### config.mk
export PLATFORM = ihp-sg13g2
export DESIGN_NAME = argmax_classifier
export DESIGN_NICKNAME = d
export VERILOG_FILES = /design/src/rtl/argmax_pkg.sv /design/src/rtl/argmax_cmp.sv /design/src/rtl/argmax_classifier.sv
export SDC_FILE = /design/constraint.sdc
export NUM_CORES = 1
export LEC_CHECK = 0
export BUFFER_PORTS_ARGS = -buffer_cell sg13g2_buf_2
export CAP_MARGIN = 15
export CORE_ASPECT_RATIO = 0.7
export CORE_MARGIN = 20
export CORE_UTILIZATION = 50
export CTS_CLUSTER_SIZE = 8
export DETAILED_ROUTE_END_ITERATION = 8
export PLACE_DENSITY = 0.8
export RECOVER_POWER = 50
export SKIP_LAST_GASP = 1
export SYNTH_ARGS = -nofsm -noshare
export SYNTH_HDL_FRONTEND = slang
export SYNTH_SLANG_ARGS = --single-unit
### constraint.sdc
create_clock -name clk -period 2.5 [get_ports clk]
set_clock_uncertainty 0.15 [all_clocks]
set_input_delay 0.25 -clock clk [delete_from_list [all_inputs] [get_ports clk]]
set_output_delay 0.25 -clock clk [all_outputs]
set_load 0.005 [all_outputs]
### src/rtl/argmax_pkg.sv
// Shared definitions for the arg-max classifier.
//   state_e    : scan controller states (idle, scanning, result held)
//   idx_width  : width of a class index for a given class count
//   min_score  : most negative value of a signed score of a given width
package argmax_pkg;

  typedef enum logic [1:0] {
    StIdle,
    StScan,
    StDone
  } state_e;

  // Never narrower than one bit, even for two classes.
  function automatic int unsigned idx_width(input int unsigned n);
    return (n > 2) ? $clog2(n) : 1;
  endfunction

  // -2^(w-1), returned in 32 bits; callers truncate to their score width.
  function automatic logic signed [31:0] min_score(input int unsigned w);
    return -(32'sd1 <<< (w - 1));
  endfunction

endpackage

### src/rtl/argmax_cmp.sv
// Combinational update unit for one arg-max scan step.
// Configuration: ARGMAX_MARGIN_EN adds the second-best tracking path.
// Ports:
//   best, best_idx    : running best score and its class index
//   second            : running second-best score (ARGMAX_MARGIN_EN only)
//   cand, cand_idx    : candidate score and its class index
//   best_next         : updated best score
//   second_next       : updated second-best score (ARGMAX_MARGIN_EN only)
//   idx_next          : updated best index
module argmax_cmp
  import argmax_pkg::*;
#(
  parameter int unsigned W     = 8,
  parameter int unsigned IDX_W = 4
) (
  input  logic signed [W-1:0]     best,
  input  logic [IDX_W-1:0]        best_idx,
`ifdef ARGMAX_MARGIN_EN
  input  logic signed [W-1:0]     second,
  output logic signed [W-1:0]     second_next,
`endif
  input  logic signed [W-1:0]     cand,
  input  logic [IDX_W-1:0]        cand_idx,
  output logic signed [W-1:0]     best_next,
  output logic [IDX_W-1:0]        idx_next
);

  logic replace;

  // Strict compare: on a tie the earlier (lower) index is kept.
  assign replace = cand > best;

  always_comb begin
    best_next = best;
    idx_next  = best_idx;
    if (replace) begin
      best_next = cand;
      idx_next  = cand_idx;
    end
  end

`ifdef ARGMAX_MARGIN_EN
  // A tie with best counts as a second best so the margin becomes zero.
  always_comb begin
    second_next = second;
    if (replace) begin
      second_next = best;
    end else if ((cand > second) || (cand == best)) begin
      second_next = cand;
    end
  end
`endif

endmodule

### src/rtl/argmax_classifier.sv
// Sequential arg-max over NUM_CLASSES signed scores, one element per cycle.
// Configuration: define ARGMAX_MARGIN_EN to report best - second-best on
// margin; otherwise margin is tied to 0.
// Ports:
//   clk, reset      : rising-edge clock, synchronous active-high reset
//   start           : capture in_vector_flat and begin a scan (IDLE/DONE only)
//   in_vector_flat  : class k score in bits [k*W +: W]
//   class_idx       : winning class index (registered)
//   class_score     : winning class score (registered)
//   margin          : unsigned best - second best, W+1 bits (registered)
//   busy            : scan in progress
//   done            : result valid, held until next accepted start or reset
module argmax_classifier
  import argmax_pkg::*;
#(
  parameter int unsigned NUM_CLASSES = 10,
  parameter int unsigned W           = 8,
  parameter int unsigned IDX_W       = idx_width(NUM_CLASSES)
) (
  input  logic                     clk,
  input  logic                     reset,
  input  logic                     start,
  input  logic [W*NUM_CLASSES-1:0] in_vector_flat,
  output logic [IDX_W-1:0]         class_idx,
  output logic signed [W-1:0]      class_score,
  output logic [W:0]               margin,
  output logic                     busy,
  output logic                     done
);

  localparam logic [IDX_W-1:0] LastIdx = IDX_W'(NUM_CLASSES - 1);

  state_e                     state_q;
  logic [W*NUM_CLASSES-1:0]   vec_q;
  logic [IDX_W-1:0]           cnt_q;
  logic signed [W-1:0]        best_q;
  logic [IDX_W-1:0]           best_idx_q;
  logic signed [W-1:0]        cand;
  logic signed [W-1:0]        best_nxt;
  logic [IDX_W-1:0]           idx_nxt;

  assign cand = vec_q[int'(cnt_q) * W +: W];

`ifdef ARGMAX_MARGIN_EN
  localparam logic signed [W-1:0] MinScore = W'(min_score(W));

  logic signed [W-1:0] second_q;
  logic signed [W-1:0] second_nxt;
  logic [W:0]          margin_calc;

  // Sign-extend so the difference of any two W-bit scores fits without wrap.
  assign margin_calc = {best_nxt[W-1], best_nxt} - {second_nxt[W-1], second_nxt};
`else
  assign margin = '0;
`endif

  argmax_cmp #(
    .W     (W),
    .IDX_W (IDX_W)
  ) u_cmp (
    .best        (best_q),
    .best_idx    (best_idx_q),
`ifdef ARGMAX_MARGIN_EN
    .second      (second_q),
    .second_next (second_nxt),
`endif
    .cand        (cand),
    .cand_idx    (cnt_q),
    .best_next   (best_nxt),
    .idx_next    (idx_nxt)
  );

  // The captured vector is deliberately left out of reset.
  always_ff @(posedge clk) begin
    if (reset) begin
      state_q     <= StIdle;
      cnt_q       <= '0;
      best_q      <= '0;
      best_idx_q  <= '0;
      class_idx   <= '0;
      class_score <= '0;
      busy        <= 1'b0;
      done        <= 1'b0;
`ifdef ARGMAX_MARGIN_EN
      second_q    <= '0;
      margin      <= '0;
`endif
    end else begin
      unique case (state_q)
        StIdle, StDone: begin
          if (start) begin
            vec_q      <= in_vector_flat;
            best_q     <= in_vector_flat[W-1:0];
            best_idx_q <= '0;
            cnt_q      <= IDX_W'(1);
            busy       <= 1'b1;
            done       <= 1'b0;
            state_q    <= StScan;
`ifdef ARGMAX_MARGIN_EN
            second_q   <= MinScore;
`endif
          end
        end
        StScan: begin
          best_q     <= best_nxt;
          best_idx_q <= idx_nxt;
          cnt_q      <= cnt_q + 1'b1;
`ifdef ARGMAX_MARGIN_EN
          second_q   <= second_nxt;
`endif
          if (cnt_q == LastIdx) begin
            class_idx   <= idx_nxt;
            class_score <= best_nxt;
            busy        <= 1'b0;
            done        <= 1'b1;
            state_q     <= StDone;
`ifdef ARGMAX_MARGIN_EN
            margin      <= margin_calc;
`endif
          end
        end
        default: state_q <= StIdle;
      endcase
    end
  end

endmodule

* After elaboration in Yosys (flattened, before gate mapping)
Cells that the tools add are included.
** Cells by class
- Add/subtract/negate cells :: 1
- $mul :: 0
- Div/mod/pow operators :: 0
- Magnitude comparators :: 1
- Eq/ne operators :: 5
- Shift-type cells :: 1
- Muxes and demuxes :: 17
- Bitwise logic cells :: 1
- Reductions and logical operators :: 8
** Operators by type and width (number)
- variable part select 80 x 8 -> 8 bit :: 1
- 2-to-1 mux 8 bit :: 2
- one-hot mux 4 bit (2 select lines) :: 2
- one-hot mux 8 bit (2 select lines) :: 1
- 2-to-1 mux 4 bit :: 3
- > comparator 8 bit :: 1
- AND reduction 2 bit :: 3
- AND reduction 3 bit :: 2
- adder 4 x 1 -> 4 bit, second input constant :: 1
- equality test 4 bit, second input constant :: 1
- 2-to-1 mux 1 bit :: 4
- 2-to-1 mux 2 bit :: 2
- inequality test 2 bit, second input constant :: 2
- one-hot mux 1 bit (2 select lines) :: 2
- one-hot mux 2 bit (2 select lines) :: 1
- equality test 2 x 1 -> 1 bit, second input constant :: 1
- equality test 2 bit, second input constant :: 1
- zero test 2 bit :: 1
- nonzero test 2 bit :: 1
- OR reduction 2 bit :: 1
- NOT 1 bit :: 1
** Word-level totals
- Register bits after elaboration :: 112
- Bits in latches :: 0
- Memory bits (writable) :: 0
- ROM bits :: 0
- Output and inout bits :: 23
- Word-level logic and storage cells :: 43
- Memories :: 0

* Depth between registers and ports, before layout
Gate-level depths: netlist (run 1).
- Word-level depth :: 4
- Mapped depth :: 14

* Modules after synthesis
From an unflattened synthesis (run 1), not the netlist that was laid out.
** Unflattened totals
- Cells, all modules :: 457
- Area total of the unflattened synthesis :: 10149.3 sq um
** Modules (own cells, without submodules)
- argmax_classifier :: instances 1, cells an instance 410, area an instance 9605.0 sq um, seq. area each 5486.7 sq um
- argmax_cmp :: instances 1, cells an instance 47, area an instance 544.3 sq um, seq. area each 0.0 sq um

* Worst setup path before layout (run 1)
No wires, ideal clock.
- Kind :: reg2reg
- From :: register cnt_q[0]
- To :: register class_idx[1]
- Data arrival time :: 1585 ps
- Data required time :: 2215 ps
- Slack :: 630 ps
- Stages on the path, launching flop included :: 13
- Clock period less this slack :: 1870 ps
- Path through :: dfrbpq_1 -> buf_16 -> buf_16 -> mux4_1 -> nor2_1 -> or3_1 -> a22oi_1 -> nand4_1 -> or4_1 -> a21oi_2 -> buf_8 -> nor3_2 -> nor4_2
** On the way
- Cells in the longest elaborated chain, start to end :: 3
- Elaborated cells between the ends (all ways) :: 5
- Classes of those cells :: order compare (1); eq/ne (1); shift (1); mux (1); reduce/logical (1)
** RTL lines
- from (decl) :: line argmax_classifier.sv:35 : logic [IDX_W-1:0] cnt_q;
- from (signal assigned) :: line argmax_classifier.sv:107 : cnt_q <= cnt_q + 1'b1;
- variable part select 80 x 8 -> 8 bit :: line argmax_classifier.sv:42 : assign cand = vec_q[int'(cnt_q) * W +: W];
- > comparator 8 bit :: line argmax_cmp.sv:31 : assign replace = cand > best;
- 2-to-1 mux 4 bit :: line argmax_cmp.sv:36 : if (replace) begin
- to (signal assigned) :: line argmax_classifier.sv:112 : class_idx <= idx_nxt;
- to (decl) :: line argmax_classifier.sv:24 : output logic [IDX_W-1:0] class_idx,
Several ways; a longest one is shown, not always the timed one.
A chain may end at the register's enable or synchronous reset.

* Final worst setup path (run 1)
- From :: register cnt_q[1]
- To :: register class_score[3]
** On the way
- Cells in the longest elaborated chain, start to end :: 3
- Elaborated cells between the ends (all ways) :: 5
- Classes of those cells :: order compare (1); eq/ne (1); shift (1); mux (1); reduce/logical (1)
** RTL lines
- variable part select 80 x 8 -> 8 bit :: line argmax_classifier.sv:42
- > comparator 8 bit :: line argmax_cmp.sv:31
- 2-to-1 mux 8 bit :: line argmax_cmp.sv:36
- to (signal assigned) :: line argmax_classifier.sv:113 : class_score <= best_nxt;
- to (decl) :: line argmax_classifier.sv:25 : output logic signed [W-1:0] class_score,
Several ways; a longest one is shown, not always the timed one.

==> results by group, run 1 <==
Clocking
  – Sink Count: 112
  – TritonCTS Buffers: 17
  – Clk root buf: buf_8
  – CTS H-tree lvls: 4
  – CTS tree: built
  – CTS clk-pin slew, worst paths: 0.03 ns
  – Worst skew pair latency: 0.30 ns
  – Clock Tree Buf Depth: 2
  – Setup Fix Bufs, Post-CTS: 0

Timing
  – Final hold vios: 0
  – Pins Over Slew Limit: 0
  – # setup viols final: 0
  – Headroom to the max-slew limit: 0.893
  – Final Cycle Share: 0.926
  – PnR worst setup slack: 0.184 ns
  – RSZ-0062 raised after global routing: no
  – Minimum clock period: 2.32 ns
  – Worst hold slack: 0.00824 ns
  – Worst slew pin tran: 0.267 ns
  – Fmax: 432 MHz
  – Max-fanout violation count: 1
  – TNS Setup: 0 ns

Routing
  – Residual DRC count: 0
  – Initial DRC count: 267
  – Metal2 WL: 12.3 mm
  – Avg WL per Cell: 27.7 µm
  – Post-route ant nets: 0
  – WL Metal4: 548 µm
  – Post-Route WL: 23.5 mm
  – DRT Pass-1 Iters: 5
  – Vias: 4735
  – DR vias/cell: 5.58
  – DR WL Metal3: 10.7 mm

Synthesis
  – FF+latch count, synth: 112
  – Syn_area_per_cell: 20.4 µm²
  – Synth warnings: 1
  – Mapped Cells: 537
  – Yosys top cell by area: dfrbpq_1
  – Syn Std Cell Area: 0.0110 mm²
  – Yosys top cell area share: 0.500
  – Synth area leaders: dfrbpq_1 (50%), mux2_1 (18%), nor2_1 (2.6%), o21ai_1 (2.5%), mux4_1 (2.4%)
  – Most common flop cell mapped by yosys: dfrbpq_1
  – Netlist cell types: 41
  – Seq/Total Area, Yosys: 0.500

Worst hold path
  – Worst Hold Class: input port to flip-flop
  – Hold Path Origin: in_vector_flat[46]

Worst setup path
  – Worst path arrival time: 2.35 ns
  – Setup CP Type: flip-flop to flip-flop
  – CP endpoint kind: flip-flop
  – Reg2Reg Launch Point: cnt_q[1]$_SDFFE_PP0P_
  – Worst-path fanout max: 7
  – Crit path from: cnt_q[1]$_SDFFE_PP0P_
  – Startpoint Class: flip-flop
  – Crit path required time: 2.53 ns

Placed design
  – PortBufs: 96
  – Placer Congestion: 0.546
  – DP HPWL: 17.7 mm
  – Place WS: 0.207 ns
  – Placed cell areas: 0.0124 mm²

Power
  – Pleak: 555 nW
  – PD cells: 357 mW/mm²
  – Tot Pwr: 0.00510 W
  – Peak supply drop: 11.4 mV

Die
  – Number of placed I/O pins: 106
  – Die width: 217 µm
  – Die Y: 164 µm
  – Core Region: 0.0214 mm²
  – DIE AREA: 0.0356 mm²
  – Row cnt: 32
  – Initial Util: 0.514
  – Tap Count: 0

Global route
  – Largest net degree at the start of global routing: 17
  – Initial antenna violation count: 0
  – Vias in the first global route: 5262
  – Total GRT Usage: 0.0895
  – Total gr overflow: 0
  – First-pass GRT wire length: 36.4 mm

Cells and area
  – Share of cells above drive strength 1: 0.152
  – ANT cells: 0
  – Final Cell Area: 0.0143 mm²
  – Final nets: 933
  – Layout Area Growth over Synthesis: 30.2%

Job
  – Total of max-cap violations: 0

Run status
  – Run status: complete, but fails checks
  – Failing checks: fanout limit
==> power by group <==
group	internal, W	switching [W]
clock	0.000958	0.000490
combinational	0.000434	0.000344
sequential	0.00275	0.000119
==> cells in the final DEF, fill, tap and decap left out, types with 15 or more instances in the layout <==
cell type / count
a21oi_1: 15
buf_1: 62
buf_16: 16
buf_2: 88
dfrbpq_1: 112
dlygate4sd3_1: 74
mux2_1: 109
nand2b_1: 20
nand3_1: 28
nor2_1: 40
nor3_1: 19
o21ai_1: 30
tiehi: 112
==> worst paths after layout <==
kind	endpoint	slack, ns	cells past startpoint
worst max-delay path	class_score[3]$_SDFFE_PP0P_	0.18	13
worst min-delay path	vec_q[46]$_DFFE_PP_	0.008	2
worst max register to register	class_score[3]$_SDFFE_PP0P_	0.18	13
worst min register to register	class_idx[0]$_SDFFE_PP0P_	0.16	2
==> cell type report <==
type                       instances  area, µm²
tie                              121        878
multi-input combinational        362       4640
inverter                          11       61.7
timing repair buffer             225       2470
sequential                       112       5490
clock buffer                      17        749
fill                             973       7070
==> layer usage <==
layer / part of all wire / vias up / global-route usage
Metal3: 0.45 / 104 / 0.146
Metal5: 0 / - / 0
Metal2: 0.52 / 2143 / 0.221
Metal4: 0.023 / 0 / 0
Metal1: - / 2488 / -
==> stage by stage <==
step                      cells   util
after floorplan             656      -
after global placement      757  0.579
after detailed placement    757  0.579
after CTS                   845  0.668
after global routing        848  0.669
final                       848  0.669
==> cells in the mapped netlist, drive strengths merged, types with 3 or more instances <==
cell type,n
nor2b,5
mux2,109
and2,7
and3,3
a221oi,3
a22oi,12
nor4,3
nor2,42
or2,14
nand2,11
a21oi,17
buf,50
or3,4
a21o,4
nand3b,9
or4,9
nand2b,21
nor3,22
nand3,28
inv,11
mux4,7
dfrbpq,112
o21ai,30
==> critical path, stage by stage (launching register included) <==
cell,delay [ns]
dfrbpq_1,0.27
buf_4,0.17
buf_1,0.13
mux2_1,0.14
nor3_1,0.06
or3_1,0.18
a22oi_1,0.13
nand4_1,0.13
or4_1,0.25
a21oi_2,0.13
buf_1,0.18
buf_1,0.14
o21ai_1,0.08
nand3_1,0.05
==> timing repair <==
item,in CTS,in global routing
endpoints found under the setup margin,0,11
hold endpoints to repair,71,3
resized for setup,0,1
hold buffers,71,3
==> cell families (layout without fill, tap and decap cells) <==
| kind of cell | Yosys count | count (layout) | share of synthesized area |
|---|---|---|---|
| simple gates | 179 | 179 | 0.157 |
| mux | 116 | 116 | 0.204 |
| flops | 112 | 112 | 0.500 |
| compound gates | 66 | 66 | 0.0603 |
| buf+inv | 61 | 253 | 0.0757 |
| other cells | 2 | 121 | 0.00132 |
| xor+xnor | 1 | 1 | 0.00132 |
==> flip-flops by register name, indices dropped and copies added, names as in the netlist <==
signal and cells:
done 1, class_idx 4, best_q 8, best_idx_q 4, class_score 8, state_q 2
busy 1, vec_q 80, cnt_q 4
Note: power is estimated with default switching activity, not from simulation.
==> inputs of run 2 (changes only) <==
Settings changed: ABC_AREA set to 1, CORE_MARGIN 20 to 25, SYNTH_HIERARCHICAL set to 1.
==> results by group, run 2 <==
Run status
  – Run status: complete, but fails checks (unchanged)
  – Failing checks: fanout limit (unchanged)

Worst setup path
  – Reg2Reg Launch Point: cnt_q[2]$_SDFFE_PP0P_ (was cnt_q[1]$_SDFFE_PP0P_)
  – Crit path from: cnt_q[2]$_SDFFE_PP0P_ (was cnt_q[1]$_SDFFE_PP0P_)
  – R2r setup slk: 0.13 ns (was 0.18 ns)
  – Reg2Reg Depth: 16 (was 13)
  – Startpoint Class: flip-flop (unchanged)
  – Critical Path Max Stage Delay: 0.29 ns (was 0.27 ns)
  – CP endpoint kind: flip-flop (unchanged)
  – Crit path required time: 2.53 ns (about the same)
  – Worst path arrival time: 2.40 ns (was 2.35 ns)
  – CP cell instances: buf_1 -> nor3_2 -> nand2b_1 -> nand2_2 -> inv_2 -> a22oi_1 -> nand3_1 -> nor3_2 -> a21oi_2 -> nand2_2 -> nand2_2 -> buf_1 -> nand2_2 -> nand2_2 -> o21ai_1 -> a21oi_1 (was buf_4 -> buf_1 -> mux2_1 -> nor3_1 -> or3_1 -> a22oi_1 -> nand4_1 -> or4_1 -> a21oi_2 -> buf_1 -> buf_1 -> o21ai_1 -> nand3_1)
  – Worst-path fanout max: 8 (was 7)
  – Crit-path slowest cell: nor3_2 (was dfrbpq_1)
  – R2R Path End: class_score[1]$_SDFFE_PP0P_ (was class_score[3]$_SDFFE_PP0P_)
  – Crit path top cell by count: nand2_2 (was buf_1)
  – Top Family by Delay on Critical Path: simple AND/OR/NAND/NOR gates (unchanged)
  – CP Buf/Inv Count: 3 (was 4)
  – Setup CP Type: flip-flop to flip-flop (unchanged)

Synthesis
  – Synth area leaders: dfrbpq_1 (52%), mux2_1 (11%), nand2_1 (4.6%), nand3_1 (4.2%), nand2_2 (3.6%) (was dfrbpq_1 (50%), mux2_1 (18%), nor2_1 (2.6%), o21ai_1 (2.5%), mux4_1 (2.4%))
  – Synth warnings: 4 (was 1)
  – Syn_area_per_cell: 17.8 µm² (was 20.4 µm²)
  – Netlist cell types: 29 (was 41)
  – Seq/Total Area, Yosys: 0.517 (was 0.500)
  – FF+latch count, synth: 112 (unchanged)
  – Most common flop cell mapped by yosys: dfrbpq_1 (unchanged)
  – Syn Std Cell Area: 0.0106 mm² (was 0.0110 mm²)
  – Mapped Cells: 597 (was 537)
  – Synth top cells by count: dfrbpq_1 (112), nand2_1 (68), mux2_1 (65), nand3_1 (49), inv_1 (41) (was dfrbpq_1 (112), mux2_1 (109), nor2_1 (40), o21ai_1 (30), nand3_1 (28))
  – Yosys top cell by area: dfrbpq_1 (unchanged)
  – Yosys top cell area share: 0.517 (was 0.500)
  – Cell with the most instances after synthesis: dfrbpq_1 (unchanged)

Global route
  – Largest net degree at the start of global routing: 17 (unchanged)
  – Metal2 Use GR: 0.209 (was 0.221)
  – Initial antenna violation count: 0 (unchanged)
  – Total GRT Usage: 0.0813 (was 0.0895)
  – Vias in the first global route: 5049 (was 5262)
  – Metal3 GRT Util: 0.126 (was 0.146)
  – Total gr overflow: 0 (unchanged)
  – GRT Max-Usage Layer: Metal2 (unchanged)
  – First-pass GRT wire length: 35.5 mm (was 36.4 mm)
  – Metal4 Usage GRT: 0.000698 (was 0)

Cells and area
  – Filler instances: 926 (was 973)
  – Register area: 0.00549 mm² (unchanged)
  – Post-route insts no fill: 916 (was 848)
  – Multi-input gate area: 0.00414 mm² (was 0.00464 mm²)
  – Largest registers: vec_q: 80 flops, best_q: 8 flops, class_score: 8 flops (unchanged)
  – Max reg flops: 80 (unchanged)
  – Highest-count cells in the layout ignoring fill and taps: dfrbpq_1 (112), tiehi (112), buf_2 (93) (was dfrbpq_1 (112), tiehi (112), mux2_1 (109))
  – Share of cells above drive strength 1: 0.186 (was 0.152)
  – ANT cells: 0 (unchanged)
  – Biggest register: vec_q (unchanged)
  – Final core utilization: 0.690 (was 0.669)
  – Final nets: 1001 (was 933)
  – Layout Area Growth over Synthesis: 32.3% (was 30.2%)

Worst hold path
  – Hold EP: vec_q[10]$_DFFE_PP_ (was vec_q[46]$_DFFE_PP_)
  – Hold depth: 2 (unchanged)
  – Hold Path Origin: in_vector_flat[10] (was in_vector_flat[46])
  – Worst Hold Class: input port to flip-flop (unchanged)

Clocking
  – Clk root buf: buf_8 (unchanged)
  – CTS H-tree lvls: 4 (unchanged)
  – Worst skew pair latency: 0.30 ns (about the same)
  – Sink Count: 112 (unchanged)
  – Clock Tree Buf Depth: 2 (unchanged)
  – TritonCTS Buffers: 17 (unchanged)
  – CTS tree: built (unchanged)
  – CTS clk-pin slew, worst paths: 0.03 ns (about the same)

Die
  – Core Region: 0.0204 mm² (was 0.0214 mm²)
  – Row cnt: 31 (was 32)
  – Die Y: 172 µm (was 164 µm)
  – Die width: 224 µm (was 217 µm)
  – Initial Util: 0.522 (was 0.514)
  – Tap Count: 0 (unchanged)
  – DIE AREA: 0.0386 mm² (was 0.0356 mm²)
  – Number of placed I/O pins: 106 (unchanged)

Routing
  – Vias: 4927 (was 4735)
  – Initial DRC count: 306 (was 267)
  – Residual DRC count: 0 (unchanged)
  – Avg WL per Cell: 25.5 µm (was 27.7 µm)
  – Post-Route WL: 23.3 mm (was 23.5 mm)
  – DR vias/cell: 5.38 (was 5.58)
  – Post-route ant nets: 0 (unchanged)
  – DRT Pass-1 Iters: 4 (was 5)

Placed design
  – DP Cell Count: 822 (was 757)
  – Place WS: 0.0829 ns (was 0.207 ns)
  – Placer Congestion: 0.515 (was 0.546)
  – PortBufs: 96 (unchanged)
  – DP HPWL: 17.8 mm (was 17.7 mm)

Timing
  – Pins Over Slew Limit: 0 (unchanged)
  – Max-fanout violation count: 1 (unchanged)
  – Worst hold slack: 0.0161 ns (was 0.00824 ns)
  – Headroom to the max-slew limit: 0.880 (was 0.893)
  – PnR worst setup slack: 0.130 ns (was 0.184 ns)
  – Final Cycle Share: 0.948 (was 0.926)
  – Fmax: 422 MHz (was 432 MHz)
  – Final hold vios: 0 (unchanged)
  – # setup viols final: 0 (unchanged)
  – Minimum clock period: 2.37 ns (was 2.32 ns)
  – Worst slew pin tran: 0.301 ns (was 0.267 ns)

Power
  – Peak supply drop: 8.15 mV (was 11.4 mV)
  – PD cells: 359 mW/mm² (was 357 mW/mm²)
  – Pleak: 505 nW (was 555 nW)
  – Tot Pwr: 0.00504 W (was 0.00510 W)

Job
  – Total of max-cap violations: 0 (unchanged)
## run 2: changes by cell type after synthesis, moves of 10 or more
| cell | change |
|---|---|
| mux2_1 | -44 |
| nor2_1 | -21 |
| nor3_1 | -14 |
| nor2b_1 | +16 |
| nand3_1 | +21 |
| nand2_1 | +59 |
| or2_1 | -13 |
| inv_1 | +31 |
| nand2_2 | +33 |
| a21oi_1 | +23 |
| buf_1 | -12 |
| nand2b_1 | +10 |
## run 2: layer usage
layer	share of wire	up-vias	wire length [µm]
Metal5	0.0013	-	31
Metal4	0.034	2	789
Metal3	0.44	144	10300
Metal2	0.52	2203	12200
Metal1	-	2578	-
## run 2: cell families after synthesis
family	after synthesis	synth area share
buffers and inverters	91	0.0931
AND/OR/NAND/NOR	239	0.199
multiplexers	66	0.113
AO/OA/AOI/OAI	87	0.0773
flip-flops	112	0.517
other	2	0.00137
## run 2: where the power goes
part           switching (W)  internal [W]
combinational       0.000360      0.000393
sequential          0.000105       0.00274
clock               0.000489      0.000958
total               0.000954       0.00409
## run 2: timing repair
item / CTS / global route
setup endpoints to repair: 0 / 21
setup buffers: 0 / 3
gates resized for setup: 0 / 10
hold endpoints to repair: 77 / 0
hold buffers: 74 / 0
## run 2: worst max-delay path by stage
| stage | to | slack (ns) | depth (start not counted) |
|---|---|---|---|
| 6_report | class_score[1]$_SDFFE_PP0P_ | 0.13 | 16 |
| 5_1_grt | class_score[1]$_SDFFE_PP0P_ | -0.01 | 20 |
| 4_1_cts | best_idx_q[3]$_SDFFE_PP0P_ | 0.05 | 18 |
| 3_5_place_dp | best_idx_q[3]$_SDFFE_PP0P_ | 0.08 | 24 |
| 3_3_place_gp | best_idx_q[3]$_SDFFE_PP0P_ | 0.20 | 24 |
| 2_1_floorplan | best_q[1]$_SDFFE_PP0P_ | 0.62 | 18 |
## run 2: metrics by stage
step | cell area (µm²) | setup TNS, ns
floorplan | 11500 | 0
global placement | 12100 | 0
detailed placement | 12100 | 0
CTS | 14000 | 0
global route | 14100 | -0.0386
finish | 14100 | 0
## run 2: worst register-to-register path: stages (launching register included)
cell      delay, ns
dfrbpq_1       0.20
buf_1          0.16
nor3_2         0.29
nand2b_1       0.20
nand2_2        0.10
inv_2          0.04
a22oi_1        0.13
nand3_1        0.17
nor3_2         0.13
a21oi_2        0.06
nand2_2        0.08
nand2_2        0.14
buf_1          0.11
nand2_2        0.03
nand2_2        0.07
o21ai_1        0.14
a21oi_1        0.05
## run 2: layout make-up
class	count	share of cell area
Multi-Input combinational cell	392	0.294
Clock buffer	17	0.0533
Sequential cell	112	0.390
Tie cell	121	0.0625
Inverter	50	0.0218
Timing Repair Buffer	224	0.178
